[config.mk]
export PLATFORM = asap7
export DESIGN_NAME = multicycle_control_unit
export DESIGN_NICKNAME = d
export VERILOG_FILES = /design/src/rtl/multicycle_control_unit.sv
export SDC_FILE = /design/constraint.sdc
export NUM_CORES = 1
export LEC_CHECK = 0
export BUFFER_PORTS_ARGS = -buffer_cell BUFx2_ASAP7_75t_R
export CAP_MARGIN = 10
export CORE_ASPECT_RATIO = 0.6
export CORE_MARGIN = 1.2
export CORE_UTILIZATION = 40
export CORNER = TC
export CTS_CLUSTER_DIAMETER = 15
export DETAILED_ROUTE_END_ITERATION = 12
export PLACE_DENSITY_LB_ADDON = 0.1
export SLEW_MARGIN = 20
export SYNTH_ARGS = -nofsm -noshare
export SYNTH_HDL_FRONTEND = slang
export SYNTH_SLANG_ARGS = --single-unit
[constraint.sdc]
# times in ps, capacitances in fF
create_clock -name clock -period 230 [get_ports clock]
set_input_delay 11.5 -clock clock [delete_from_list [all_inputs] [get_ports clock]]
set_output_delay 11.5 -clock clock [all_outputs]
set_load 2 [all_outputs]
[src/rtl/multicycle_control_unit.sv]
// Multicycle MIPS control FSM: fetch/decode/execute/memory/writeback sequencing
// with parametrised memory wait states, addi, jr, halt/resume.
// Optional macro ILLEGAL_TRAP_EN: undefined instructions trap into ILLEGAL
// (sticky illegal_op) instead of behaving as nop.
//
// state    | meaning
// ---------+------------------------------------------------------
// FETCH    | read instruction, PC+4 in ALU, lasts MEM_WAIT+1 cycles
// DECODE   | PC <= PC+4, latch A/B, dispatch on opcode/funct
// EXEC_R   | R-type ALU operation
// WB_R     | write R-type result to rd
// JR       | PC <= A
// MEM_ADDR | effective address for lw/sw
// MEM_RD   | data read, lasts MEM_WAIT+1 cycles
// MEM_WB   | write loaded data to rt
// MEM_WR   | data write, lasts MEM_WAIT+1 cycles
// EXEC_I   | addi ALU operation
// WB_I     | write addi result to rt
// LUI      | write imm<<16 to rt
// JUMP     | PC <= jump target
// BR_ADDR  | branch target into AluOut
// BR_CMP   | compare A-B, conditionally take branch
// HALT     | idle until resume
// ILLEGAL  | trapped on undefined instruction, left only by reset
module multicycle_control_unit #(
    parameter int MEM_WAIT = 2,
    parameter int CNT_W    = 4
) (
    input  logic             clock,
    input  logic             reset,
    input  logic [5:0]       opcode,
    input  logic [5:0]       funct,
    input  logic             Zero_flag,
    input  logic             resume,
    output logic             PCWrite,
    output logic             IorD,
    output logic             MemReadWrite,
    output logic             IRWrite,
    output logic             AluSrcA,
    output logic             RegWrite,
    output logic             RegDst,
    output logic             AWrite,
    output logic             BWrite,
    output logic             AluOutWrite,
    output logic             MDRWrite,
    output logic [1:0]       PCSource,
    output logic [1:0]       AluSrcB,
    output logic [1:0]       MemtoReg,
    output logic [2:0]       ALUOp,
    output logic [4:0]       State_out,
    output logic [CNT_W-1:0] wait_count,
    output logic             halted,
    output logic             illegal_op
);

    typedef enum logic [4:0] {
        S_FETCH    = 5'd0,
        S_DECODE   = 5'd1,
        S_EXEC_R   = 5'd2,
        S_WB_R     = 5'd3,
        S_JR       = 5'd4,
        S_MEM_ADDR = 5'd5,
        S_MEM_RD   = 5'd6,
        S_MEM_WB   = 5'd7,
        S_MEM_WR   = 5'd8,
        S_EXEC_I   = 5'd9,
        S_WB_I     = 5'd10,
        S_LUI      = 5'd11,
        S_JUMP     = 5'd12,
        S_BR_ADDR  = 5'd13,
        S_BR_CMP   = 5'd14,
        S_HALT     = 5'd15,
        S_ILLEGAL  = 5'd16
    } state_t;

    localparam logic [2:0] ALU_LOAD = 3'd0;
    localparam logic [2:0] ALU_ADD  = 3'd1;
    localparam logic [2:0] ALU_SUB  = 3'd2;
    localparam logic [2:0] ALU_AND  = 3'd3;
    localparam logic [2:0] ALU_XOR  = 3'd6;

    localparam logic [CNT_W-1:0] WAIT_TC = CNT_W'(MEM_WAIT);

`ifdef ILLEGAL_TRAP_EN
    localparam state_t UNDEF_TARGET = S_ILLEGAL;
`else
    localparam state_t UNDEF_TARGET = S_FETCH;
`endif

    state_t           state, state_nxt, dec_nxt;
    logic [CNT_W-1:0] count, count_nxt;
    logic             wait_done;
    logic             counted;

    assign wait_done  = (count == WAIT_TC);
    assign counted    = (state == S_FETCH) || (state == S_MEM_RD) || (state == S_MEM_WR);
    assign State_out  = state;
    assign wait_count = count;

    // State register and wait counter; reset abandons any access in flight.
    always_ff @(posedge clock) begin
        if (reset) begin
            state <= S_FETCH;
            count <= '0;
        end else begin
            state <= state_nxt;
            count <= count_nxt;
        end
    end

`ifdef ILLEGAL_TRAP_EN
    logic illegal_q;

    // Sticky trap flag, set on the edge that enters ILLEGAL.
    always_ff @(posedge clock) begin
        if (reset) begin
            illegal_q <= 1'b0;
        end else if (state_nxt == S_ILLEGAL) begin
            illegal_q <= 1'b1;
        end
    end

    assign illegal_op = illegal_q;
`else
    assign illegal_op = 1'b0;
`endif

    // Instruction dispatch target out of DECODE.
    always_comb begin
        dec_nxt = UNDEF_TARGET;
        case (opcode)
            6'h00: begin
                case (funct)
                    6'h20, 6'h22, 6'h24, 6'h26: dec_nxt = S_EXEC_R;
                    6'h08:                      dec_nxt = S_JR;
                    6'h00:                      dec_nxt = S_FETCH;
                    6'h0D:                      dec_nxt = S_HALT;
                    default:                    dec_nxt = UNDEF_TARGET;
                endcase
            end
            6'h02:        dec_nxt = S_JUMP;
            6'h04, 6'h05: dec_nxt = S_BR_ADDR;
            6'h08:        dec_nxt = S_EXEC_I;
            6'h0F:        dec_nxt = S_LUI;
            6'h23, 6'h2B: dec_nxt = S_MEM_ADDR;
            default:      dec_nxt = UNDEF_TARGET;
        endcase
    end

    // Next state, wait counter and datapath controls decoded from current state.
    always_comb begin
        state_nxt    = state;
        count_nxt    = (counted && !wait_done) ? count + CNT_W'(1) : '0;
        PCWrite      = 1'b0;
        IorD         = 1'b0;
        MemReadWrite = 1'b0;
        IRWrite      = 1'b0;
        AluSrcA      = 1'b0;
        RegWrite     = 1'b0;
        RegDst       = 1'b0;
        AWrite       = 1'b0;
        BWrite       = 1'b0;
        AluOutWrite  = 1'b0;
        MDRWrite     = 1'b0;
        PCSource     = 2'd0;
        AluSrcB      = 2'd0;
        MemtoReg     = 2'd0;
        ALUOp        = ALU_LOAD;
        halted       = 1'b0;
        case (state)
            S_FETCH: begin
                AluSrcB  = 2'd1;
                ALUOp    = ALU_ADD;
                MDRWrite = 1'b1;
                IRWrite  = wait_done;
                if (wait_done) state_nxt = S_DECODE;
            end
            S_DECODE: begin
                PCWrite   = 1'b1;
                AWrite    = 1'b1;
                BWrite    = 1'b1;
                state_nxt = dec_nxt;
            end
            S_EXEC_R: begin
                AluSrcA     = 1'b1;
                AluOutWrite = 1'b1;
                case (funct)
                    6'h22:   ALUOp = ALU_SUB;
                    6'h24:   ALUOp = ALU_AND;
                    6'h26:   ALUOp = ALU_XOR;
                    default: ALUOp = ALU_ADD;
                endcase
                state_nxt = S_WB_R;
            end
            S_WB_R: begin
                RegWrite  = 1'b1;
                RegDst    = 1'b1;
                state_nxt = S_FETCH;
            end
            S_JR: begin
                PCWrite   = 1'b1;
                PCSource  = 2'd3;
                state_nxt = S_FETCH;
            end
            S_MEM_ADDR, S_EXEC_I: begin
                AluSrcA     = 1'b1;
                AluSrcB     = 2'd2;
                ALUOp       = ALU_ADD;
                AluOutWrite = 1'b1;
                if (state == S_EXEC_I)    state_nxt = S_WB_I;
                else if (opcode == 6'h23) state_nxt = S_MEM_RD;
                else                      state_nxt = S_MEM_WR;
            end
            S_MEM_RD: begin
                IorD     = 1'b1;
                MDRWrite = wait_done;
                if (wait_done) state_nxt = S_MEM_WB;
            end
            S_MEM_WB: begin
                RegWrite  = 1'b1;
                MemtoReg  = 2'd1;
                state_nxt = S_FETCH;
            end
            S_MEM_WR: begin
                IorD         = 1'b1;
                MemReadWrite = 1'b1;
                if (wait_done) state_nxt = S_FETCH;
            end
            S_WB_I: begin
                RegWrite  = 1'b1;
                state_nxt = S_FETCH;
            end
            S_LUI: begin
                RegWrite  = 1'b1;
                MemtoReg  = 2'd2;
                state_nxt = S_FETCH;
            end
            S_JUMP: begin
                PCWrite   = 1'b1;
                PCSource  = 2'd2;
                state_nxt = S_FETCH;
            end
            S_BR_ADDR: begin
                AluSrcB     = 2'd3;
                ALUOp       = ALU_ADD;
                AluOutWrite = 1'b1;
                state_nxt   = S_BR_CMP;
            end
            S_BR_CMP: begin
                AluSrcA   = 1'b1;
                ALUOp     = ALU_SUB;
                PCSource  = 2'd1;
                PCWrite   = (opcode == 6'h04) ? Zero_flag : !Zero_flag;
                state_nxt = S_FETCH;
            end
            S_HALT: begin
                halted = 1'b1;
                if (resume) state_nxt = S_FETCH;
            end
            S_ILLEGAL: begin
                state_nxt = S_ILLEGAL;
            end
            default: begin
                state_nxt = S_FETCH;
            end
        endcase
    end

endmodule

==> results of run 1 <==
[cells in the final DEF, fill, tap and decap left out, types with 2 or more instances in the layout]
cell type,netlist,final
AND4x1,9,9
OAI21x1,4,4
BUFx6f,0,12
OR4x1,8,8
NAND2x1,5,4
NOR2x2,0,3
AOI21x1,4,4
BUFx2,5,34
NOR2x1,7,4
NAND2x2,1,2
AO21x1,7,7
OR2x2,3,3
DFFHQNx1,9,9
AND3x4,0,2
INVx1,21,19
AND3x1,14,12
INVx3,0,3
AND2x2,13,9
OA211x2,4,4
AND2x4,1,5
OR3x1,7,7
XOR2x2,2,2
OR5x1,3,3
BUFx3,3,38
OA21x2,7,7
[Yosys cell counts]
library cell and instances:
AND4x1 9, INVx1 21, OR5x1 3, NAND2x1 5, OA211x2 4, AND3x1 14
NOR2x1 7, INVx2 2, OA21x2 7, OAI21x1 4, BUFx2 5, TIELOx1 1
AO221x1 1, AOI211x1 1, AO21x1 7, XOR2x2 2, OR2x2 3, AOI21x1 4
AND2x4 1, AO22x1 2, OR4x1 8, OR3x1 7, AO32x1 1, XNOR2x2 1
NAND2x2 1, BUFx3 3, DFFHQNx1 9, AO211x2 1, AND2x2 13
[metrics by stage]
step / total power [W] / hold WS, ps / setup slack [ps] / util, %
6_report: 0.0004782 / 7.524 / -29.97 / 65.87
5_1_grt: 0.0004973 / 7.056 / -37.80 / 65.87
4_1_cts: 0.0004522 / 4.114 / -30.74 / 63.17
3_5_place_dp: 0.0003652 / 32.91 / -0.4241 / 56.89
3_3_place_gp: 0.0003631 / 33.42 / -1.964 / 56.89
2_1_floorplan: 0.0002697 / 7.193 / -3.439 / -
[power groups by stage]
stage | Clock (W) | Sequential [W] | Combinational [W]
2_1_floorplan | 0 | 0.0000749 | 0.000195
3_3_place_gp | 0 | 0.0000742 | 0.000289
3_5_place_dp | 0 | 0.0000742 | 0.000291
4_1_cts | 0.0000347 | 0.0000715 | 0.000346
5_1_grt | 0.0000364 | 0.0000720 | 0.000389
6_report | 0.0000344 | 0.0000715 | 0.000372
[layer usage]
| layer | GRT usage [%] | vias up |
|---|---|---|
| M6 | 0 | 0 |
| M3 | 12.74 | 105 |
| M7 | 0 | - |
| M4 | 3.003 | 27 |
| M5 | 2.616 | 0 |
| M2 | 16.14 | 857 |
| M1 | - | 667 |
[state kept, by name (all words and copies together), names as in the netlist]
signal and count:
State_out 5, wait_count 4
[worst max-delay path: stages, from the launching register on]
cell and delay [ps]:
DFFHQNx1 59, BUFx3 28, INVx3 10, AND3x4 27, AND2x4 21, BUFx6f 16
OR3x1 26, BUFx3 20
[cell families (layout without fill, tap and decap cells)]
kind of cell           count (synthesis)  in the layout  synth area share, %
flip-flops                             9              9                17.34
XOR/XNOR                               3              3                3.179
buffers and inverters                 31            107                10.98
other                                  1              1               0.2890
AO/OA/AOI/OAI                         32             32                24.18
AND/OR/NAND/NOR                       71             71                44.03
[how the worst max path moves through the flow]
stage | start | end | slack, ps
2_1_floorplan | State_out[2] | State_out[2] | -3
3_3_place_gp | State_out[0] | State_out[1] | -2
3_5_place_dp | State_out[3] | State_out[2] | -0.4
4_1_cts | State_out[2] | AluSrcA | -31
5_1_grt | State_out[0] | PCWrite | -38
6_report | State_out[0] | PCWrite | -30
[area by class of cell]
type	instances	area [um2]	area share, %
tie	1	0.04374	0.1835
timing repair buffer	80	7.261	30.46
multi-input combinational	106	11.52	48.32
inverter	23	1.108	4.648
clock buffer	4	0.2916	1.223
tap	34	0.9914	4.159
sequential	9	2.624	11.01
[what timing repair did]
item                                   CTS  global route
setup buffers                           10             4
endpoints found under the hold margin    1             0
hold buffers                             1             0
pin swaps                               10            16
setup endpoints to repair               19            26
gates resized for setup                 28            19
==> run summary, run 1 <==
=================================================================================
Max Clock Skew                                                           2.499 ps
Worst Path Max Fanout                                                           4
Die outline width                                                        10.34 um
Ports                                                                          47
Layout area overhead                                                       57.51%
Hold/Removal Path Class                                                 in -> reg
Startpoint class of the critical path                                    register
H-tree levels                                                                   1
Worst-case headroom to the max-slew limit                                  88.35%
Fraction of power spent switching nets                                     39.81%
Number of different library cells in the post-synthesis netlist                29
Floorplan die height                                                     7.164 um
Number of rows created at floorplan                                            17
Syn Inst Count                                                                147
Clock transition at path regs                                               19 ps
Arr. time, crit path                                                       248 ps
Max rail drop VDD                                                        4.858 mV
Final cell count without fillers                                              257
First-pass iteration count of the detailed router                               3
Worst setup path class                                                 reg -> out
Overall global routing resource usage                                      7.062%
Final total negative setup slack                                        -415.8 ps
Share of layout cells above drive strength 1                               57.40%
Standby leakage power                                                    27.06 nW
Initial standard-cell utilization of the core                              41.82%
Portion of synthesized cell area occupied by the leading cell type         17.34%
Tcrit/Tclk final                                                           113.0%
Total internal power                                                  0.0002878 W
Slew at the pin closest to its max-slew limit                            37.29 ps
Slack of the worst reg-to-reg path                                         -28 ps
Number of vias per cell after detailed routing                              6.444
Mean Syn Cell Area                                                     0.1030 um2
Sequential share of the synthesized area                                   17.34%
Final hold violations                                                           0
Power Density                                                        20060 nW/um2
GR Overflow Total                                                               0
Required time reported for the critical path endpoint                      219 ps
Post-synth design cell area                                             15.13 um2
Input/output buffers                                                           45
Run status                                                           finished with violations
Diode insertion count for antenna repair                                        0
Maximum clock frequency                                                  3847 MHz
Layout Nets                                                                   240
Maximum number of pins on one net before global-route repair                   16
Min-delay src                                                               reset
Max-cap violations                                                              0
Worst-Skew Late Latency                                                     39 ps
Routed length on M4                                                         54 um
Number of warning messages in the yosys log                                     1
Clock power frac                                                             7.2%
Length of routed M3 wiring                                                 184 um
Switching power of the nets                                           0.0001904 W
Combinational share of power                                                77.8%
Clock tree buffer depth                                                         2
DR WL/cell                                                               1.669 um
Number of sinks on the clock net                                                9
Global placer's final weighted congestion                                  0.5776
Routed M2 length                                                           168 um
CTS tree                                                                    built
Worst hold path depth                                                           3
DRC violation count after routing                                               0
Max-slew violation count                                                        0
First-pass GRT wire length                                                 702 um
Antenna-violating nets left                                                     0
Nets in the synthesized netlist                                               163
Final setup slack of the worst path                                     -29.97 ps
Placed insts                                                                  238
Cell taking the most area after synthesis                                DFFHQNx1
Uppermost signal routing layer after detailed routing                          M5
Number of DRC violations after detailed-routing iteration 0                    18
Total CTS buffers                                                               3
Largest cells by area after synthesis                                DFFHQNx1 17%, AND3x1 8.1%, AND2x2 7.5%
Fill count                                                                    206
Post-DP HPWL                                                             341.7 um
Portion of total power attributed to sequential cells                       15.0%
Core box area                                                           36.19 um2
Minimum clock period after layout                                        260.0 ps
Design area                                                             23.84 um2
Endpoint of the worst-slack reg-to-reg timing path                   State_out[1]
Detailed-route wire length                                                 429 um
Worst reg2reg path depth                                                        8
Die area                                                                74.08 um2
Placement-stage cell area                                               20.59 um2
Yosys reg bits                                                                  9
Clk root buf                                                                BUFx2
Total setup violations reported at the end of the flow                         27
RR Startpoint                                                        State_out[2]
Number of global-route vias before repair                                    1626
Total via count in the routed design                                         1656
Endpoint type of the worst setup path                                  output pin
Unrepaired setup endpoints after global routing                              true
Endpoint of the worst hold path                                      State_out[3]
Failing checks                                                       setup timing
=================================================================================
(Power assumes the default switching activity.)
==> run 2: changes to the inputs <==
Settings changed: CORE_ASPECT_RATIO 0.6 to unset, HOLD_SLACK_MARGIN set to 15.0.
==> run 2 against run 1 <==
Compared with the run above: the run still ends with setup timing unresolved; via count decreased by 6.5%; clock power decreased by 1%; critical path depth decreased by 1; critical path type unchanged; largest cell class unchanged; largest power group unchanged.
==> run summary, run 2 (synthesis gave the netlist of run 1 again) <==
=====================================================================================
Input/output buffers                                                               45   unchanged
Failing checks                                                           setup timing
Antenna-violating nets left                                                         0   unchanged
Endpoint type of the worst setup path                                      output pin
Diode insertion count for antenna repair                                            0   unchanged
Slew at the pin closest to its max-slew limit                                44.48 ps   +7.198 ps
Clock transition at path regs                                                   18 ps   -2 ps
Post-Route Hold Slack                                                        23.84 ps   +16.32 ps
Design area                                                                 23.04 um2   -3.4%
Fraction of power spent switching nets                                         40.66%   +0.84 points
First-pass iteration count of the detailed router                                   2   -1
Power Density                                                            18970 nW/um2   -5.4%
Max rail drop VDD                                                            5.208 mV   +7.2%
Slowest stage cell, crit path                                                DFFHQNx1
Series of cell instances along the critical path                         NAND2x1 -> NOR2x1 -> AND2x2 -> OA211x2 -> AO21x1 -> BUFx3
Final setup slack of the worst path                                         -29.16 ps   +0.8122 ps
Standby leakage power                                                        24.62 nW   -9.0%
Core box area                                                               36.25 um2   +0.16%
DRC violation count after routing                                                   0   unchanged
Total internal power                                                      0.0002592 W   -9.9%
Maximum clock frequency                                                      3859 MHz   +0.31%
Portion of total power attributed to sequential cells                           16.5%   +1.5 points
Worst setup path class                                                     reg -> out
Die outline width                                                            8.551 um   -17%
Delay-heaviest family, CP                                                  flip-flops
Most frequent standard cell in the layout excluding fill and tap cells          BUFx2
H-tree levels                                                                       1   unchanged
Share of layout cells above drive strength 1                                   55.20%   -2.2 points
Max FFs per register                                                                5   unchanged
Endpoint of the worst-slack reg-to-reg timing path                       State_out[1]
Number of sinks on the clock net                                                    9   unchanged
Fill count                                                                        216   +4.9%
First-pass GRT wire length                                                     673 um   -4.1%
Worst reg2reg path depth                                                            7   -1
Max Clock Skew                                                               2.334 ps   -0.1657 ps
Number of rows created at floorplan                                                22   +5
Initial standard-cell utilization of the core                                  41.75%   -0.067 points
Layout Nets                                                                       238   -0.83%
Switching power of the nets                                               0.0001776 W   -6.7%
Number of global-route vias before repair                                        1600   -1.6%
Overall global routing resource usage                                          6.753%   -0.31 points
Number of vias per cell after detailed routing                                  5.842   -9.3%
Minimum clock period after layout                                            259.2 ps   -0.8122 ps
Final total negative setup slack                                            -274.6 ps   +141.2 ps
Total via count in the routed design                                             1548   -6.5%
Run status                                                               finished with violations
Ports                                                                              47   unchanged
Final hold violations                                                               0   unchanged
Total CTS buffers                                                                   3   unchanged
Slack of the worst reg-to-reg path                                             -20 ps   +9 ps
Commonest cells after routing, fill and taps aside                       43 x BUFx2, 33 x BUFx3, 20 x INVx1, 13 x AND3x1, 11 x AND2x2
Required time reported for the critical path endpoint                          219 ps   about the same
Max-cap violations                                                                  0   unchanged
Endpoint of the worst hold path                                          State_out[2]
Worst Path Max Fanout                                                               4   unchanged
Clock tree buffer depth                                                             2   unchanged
Die area                                                                    73.12 um2   -1.3%
Global placer's final weighted congestion                                      0.4976   -14%
Clk root buf                                                                    BUFx2
Floorplan die height                                                         8.551 um   +19%
Post-DP HPWL                                                                 323.3 um   -5.4%
Startpoint class of the critical path                                        register
Max-slew violation count                                                            0   unchanged
Worst hold path depth                                                               4   +1
Unrepaired setup endpoints after global routing                                  true
DR WL/cell                                                                   1.491 um   -11%
Min-delay src                                                                   reset
Number of DRC violations after detailed-routing iteration 0                        15   -3
CTS tree                                                                        built
GR Overflow Total                                                                   0   unchanged
Placement-stage cell area                                                   20.94 um2   +1.7%
Clock power frac                                                                 7.8%   +0.6 points
Worst-case headroom to the max-slew limit                                      86.10%   -2.2 points
Tcrit/Tclk final                                                               112.7%   -0.35 points
Layout area overhead                                                           52.22%
Critical path's largest stage delay                                             66 ps   +7 ps
Maximum number of pins on one net before global-route repair                       16   unchanged
Hold/Removal Path Class                                                     in -> reg
Total setup violations reported at the end of the flow                             20   -26%
Detailed-route wire length                                                     395 um   -7.9%
Arr. time, crit path                                                           248 ps   about the same
RR Startpoint                                                            State_out[3]
Worst-Skew Late Latency                                                         39 ps   about the same
Worst path bufs/invs                                                                1   -3
Combinational share of power                                                    75.7%   -2.1 points
=====================================================================================
-- run 2: cell types whose count changed in the layout (fill, tap and decap cells not counted), moves of 2 or more --
| cell | change |
|---|---|
| AND2x4 | -2 |
| AND2x2 | +2 |
| AND3x4 | -2 |
| BUFx2 | +9 |
| BUFx6f | -6 |
| INVx3 | -3 |
| BUFx3 | -5 |
-- run 2: final cells by class --
cell class / count / area (um2) / share of cell area (%)
clock buffers: 4 / 0.2916 / 1.266
repair buffers: 78 / 6.605 / 28.67
multi-input cells: 106 / 11.11 / 48.23
inverters: 23 / 1.079 / 4.684
tie cells: 1 / 0.04374 / 0.1899
flip-flops and latches: 9 / 2.624 / 11.39
well taps: 44 / 1.283 / 5.570
-- run 2: repair_timing --
item | CTS | global route
gates resized for setup | 12 | 11
setup buffers | 10 | 2
pin swaps | 16 | 4
hold buffers | 2 | 0
endpoints found under the hold margin | 4 | 0
setup endpoints to repair | 18 | 26
-- run 2: worst max-delay path by stage --
| stage | startpoint | to | slack, ps | cells past startpoint |
|---|---|---|---|---|
| 2_1_floorplan | State_out[2] | State_out[2] | -3 | 6 |
| 3_3_place_gp | State_out[4] | State_out[1] | 3 | 6 |
| 3_5_place_dp | State_out[3] | State_out[2] | -1 | 5 |
| 4_1_cts | State_out[0] | ALUOp[1] | -32 | 6 |
| 5_1_grt | State_out[4] | ALUOp[1] | -40 | 6 |
| 6_report | State_out[0] | ALUOp[1] | -29 | 6 |
-- run 2: layer usage --
layer  wire length (um)  track usage (%)  share of wire (%)
M6                    0                0                  0
M4                   32            2.288                8.1
M2                  138            12.56                 35
M3                  206            15.13                 52
M7                    0                0                  0
M5                   17            2.439                4.3
-- run 2: power groups by stage --
stage / clock (W) / sequential [W] / combinational [W]
final: 0.0000340 / 0.0000721 / 0.000331
after global routing: 0.0000365 / 0.0000729 / 0.000346
after CTS: 0.0000340 / 0.0000721 / 0.000318
after detailed placement: 0 / 0.0000753 / 0.000290
after global placement: 0 / 0.0000752 / 0.000288
after floorplan: 0 / 0.0000749 / 0.000195
-- run 2: worst register-to-register path: stages, from the launching register on --
cell and delay, ps:
DFFHQNx1 54, BUFx3 27, BUFx6f 18, OR2x2 23, OR5x1 53, NAND2x2 25
OR4x1 20, AND2x2 19
-- run 2: per-stage QoR --
stage	power [W]	instances	setup WS, ps	utilization, %
4_1_cts	0.0004245	264	-32.44	62.35
2_1_floorplan	0.0002697	147	-3.439	-
5_1_grt	0.0004559	265	-39.96	63.56
3_5_place_dp	0.0003658	248	-1.327	57.76
3_3_place_gp	0.0003628	248	2.542	57.76
6_report	0.0004369	265	-29.16	63.56
==> run 3: changes to the inputs <==
Clock period 230 ps to 240 ps, I/O delays scaled along.
==> run 3 against run 2 <==
Compared with the run above: the flow still finishes with violations (setup timing); sequential share of layout area shrank 0.17 points; sequential cell count stayed put; critical path type unchanged; core utilization is 0.97 points higher; largest power group unchanged; clock skew down 0.36 ps.
==> run summary, run 3 (synthesis gave the netlist of run 1 again) <==
=====================================================================================
Run status                                                               finished with violations
Failing checks                                                           setup timing
Max-slew violation count                                                            0   unchanged
Diode insertion count for antenna repair                                            0   unchanged
Share of layout cells above drive strength 1                                   55.11%   -0.093 points
M2 usage                                                                       12.92%   +0.36 points
CTS tree                                                                        built
Final setup slack of the worst path                                         -23.70 ps   +5.459 ps
Die outline width                                                            8.551 um   unchanged
Worst-case headroom to the max-slew limit                                      85.04%   -1.1 points
Die area                                                                    73.12 um2   unchanged
Endpoint of the worst-slack reg-to-reg timing path                       State_out[2]
First-pass GRT wire length                                                     652 um   -3.1%
Worst-Skew Late Latency                                                         38 ps   about the same
Total setup violations reported at the end of the flow                              7   -65%
Min-delay src                                                                   reset
Max rail drop VDD                                                            4.965 mV   -4.7%
Fraction of the core area covered by cells at the end of the flow              64.52%   +0.97 points
Tcrit/Tclk final                                                               109.9%
Number of sinks on the clock net                                                    9   unchanged
Number of vias per cell after detailed routing                                  6.078   +4.0%
Standby leakage power                                                        25.02 nW   +1.6%
Layout area overhead                                                           54.53%
Fill count                                                                        230   +6.5%
Final hold violations                                                               0   unchanged
DRC violation count after routing                                                   0   unchanged
Max-cap violations                                                                  0   unchanged
Slew at the pin closest to its max-slew limit                                47.88 ps   +3.393 ps
Endpoint type of the worst setup path                                      output pin
Final cell count without fillers                                                  269   +1.5%
Number of rows created at floorplan                                                22   unchanged
Worst reg2reg path depth                                                            6   -1
Worst setup path class                                                     reg -> out
Clk root buf                                                                    BUFx2
Max FFs per register                                                                5   unchanged
Number of DRC violations after detailed-routing iteration 0                        16   +1
RR Startpoint                                                            State_out[3]
Endpoint of the most critical setup path                                     ALUOp[1]
Total area of sequential cells                                              2.624 um2   unchanged
Commonest cells after routing, fill and taps aside                       42 x BUFx2, 39 x BUFx3, 20 x INVx1, 12 x AND3x1, 11 x AND2x2
Most frequent standard cell in the layout excluding fill and tap cells          BUFx2
M4 GRT Util                                                                    2.124%   -0.16 points
Overall global routing resource usage                                          6.451%   -0.30 points
Hold/Removal Path Class                                                     in -> reg
Placement-stage cell area                                                   20.50 um2   -2.1%
Maximum clock frequency                                                      3792 MHz
Clock tree buffer depth                                                             2   unchanged
GR peak layer                                                                      M3
Placed insts                                                                      243   -2.0%
Required time reported for the critical path endpoint                          228 ps   +10 ps
Number of global-route vias before repair                                        1562   -2.4%
Floorplan die height                                                         8.551 um   unchanged
Initial standard-cell utilization of the core                                  41.75%   unchanged
Core box area                                                               36.25 um2   unchanged
Global placer's final weighted congestion                                      0.4937   -0.78%
DR WL/cell                                                                   1.528 um   +2.5%
Total CTS buffers                                                                   3   unchanged
Clock transition at path regs                                                   17 ps   about the same
Power Density                                                            18320 nW/um2   -3.4%
H-tree levels                                                                       1   unchanged
Detailed-route wire length                                                     411 um   +4.1%
Layout Nets                                                                       242   +1.7%
Maximum number of pins on one net before global-route repair                       16   unchanged
Unrepaired setup endpoints after global routing                                  true
Antenna-violating nets left                                                         0   unchanged
Post-DP HPWL                                                                 313.6 um   -3.0%
Global routing usage on M3                                                     13.75%   -1.4 points
Final total negative setup slack                                            -84.59 ps   +190.0 ps
Input/output buffers                                                               45   unchanged
Design area                                                                 23.39 um2   +1.5%
First-pass iteration count of the detailed router                                   4   +2
Arr. time, crit path                                                           252 ps   +4 ps
GR Overflow Total                                                                   0   unchanged
Worst Path Max Fanout                                                               4   unchanged
Ports                                                                              47   unchanged
Startpoint class of the critical path                                        register
First element of the critical path                                       State_out[0]
Total area of multi-input combinational cells                               11.30 um2   +1.7%
Minimum clock period after layout                                            263.7 ps
Total via count in the routed design                                             1635   +5.6%
Slack of the worst reg-to-reg path                                               1 ps   +21 ps
Max Clock Skew                                                               1.974 ps   -0.3597 ps
=====================================================================================
[run 3: cell types whose count changed in the layout (fill, tap and decap cells not counted)]
| cell | before | now |
|---|---|---|
| BUFx6f | 6 | 4 |
| BUFx3 | 33 | 39 |
| NOR2x1 | 5 | 7 |
| AND3x2 | 1 | 0 |
| AND3x1 | 13 | 12 |
| BUFx2 | 43 | 42 |
| NOR2x2 | 2 | 0 |
| NAND2x1 | 4 | 5 |
| AND2x4 | 3 | 4 |
| NAND2x2 | 2 | 1 |
| AND3x4 | 0 | 2 |
[run 3: worst min-delay path by stage]
stage / slack, ps / to / depth (start not counted)
after detailed placement: 33 / State_out[3] / 2
after CTS: 21 / State_out[2] / 4
after floorplan: 8 / State_out[3] / 1
after global routing: 23 / State_out[2] / 4
after global placement: 33 / State_out[3] / 2
final: 23 / State_out[2] / 4
[run 3: through the flow]
step	setup WS [ps]	power [W]	hold WS, ps
floorplan	4.227	0.0002577	7.693
global placement	6.452	0.0003374	32.68
detailed placement	1.153	0.0003394	32.81
CTS	-23.52	0.0003886	20.87
global route	-31.70	0.0004451	23.08
finish	-23.70	0.0004284	22.68
[run 3: area by class of cell]
type / instances / area share [%]
Sequential cell: 9 / 11.22
Timing Repair Buffer: 81 / 28.93
Inverter: 23 / 4.613
Tie cell: 1 / 0.1870
Clock buffer: 4 / 1.247
Tap cell: 44 / 5.486
Multi-Input combinational cell: 107 / 48.32
[run 3: timing repair]
action	CTS	global route
setup buffers	9	11
hold buffers	2	0
gates cloned	0	1
pin swaps	2	7
resized for setup	5	16
setup endpoints to repair	16	20
hold endpoints to repair	4	0
[run 3: critical path, cell delays in order (launching register included)]
cell and delay [ps]:
DFFHQNx1 67, NAND2x1 27, NOR2x1 17, AND2x2 24, OA211x2 36, AO21x1 23, BUFx3 19
[run 3: where the power goes]
part	internal (W)	total (W)	switching [W]
combinational	0.000176	0.000327	0.000151
sequential	0.0000631	0.0000699	0.00000676
clock	0.0000168	0.0000313	0.0000145
[run 3: metal layers]
| layer | wire length (um) | vias up | part of all wire (%) |
|---|---|---|---|
| M1 | - | 672 | - |
| M2 | 150 | 837 | 36 |
| M3 | 212 | 98 | 52 |
| M4 | 30 | 28 | 7.3 |
| M5 | 17 | 0 | 4.1 |
| M6 | 0 | 0 | 0 |
| M7 | 0 | - | 0 |
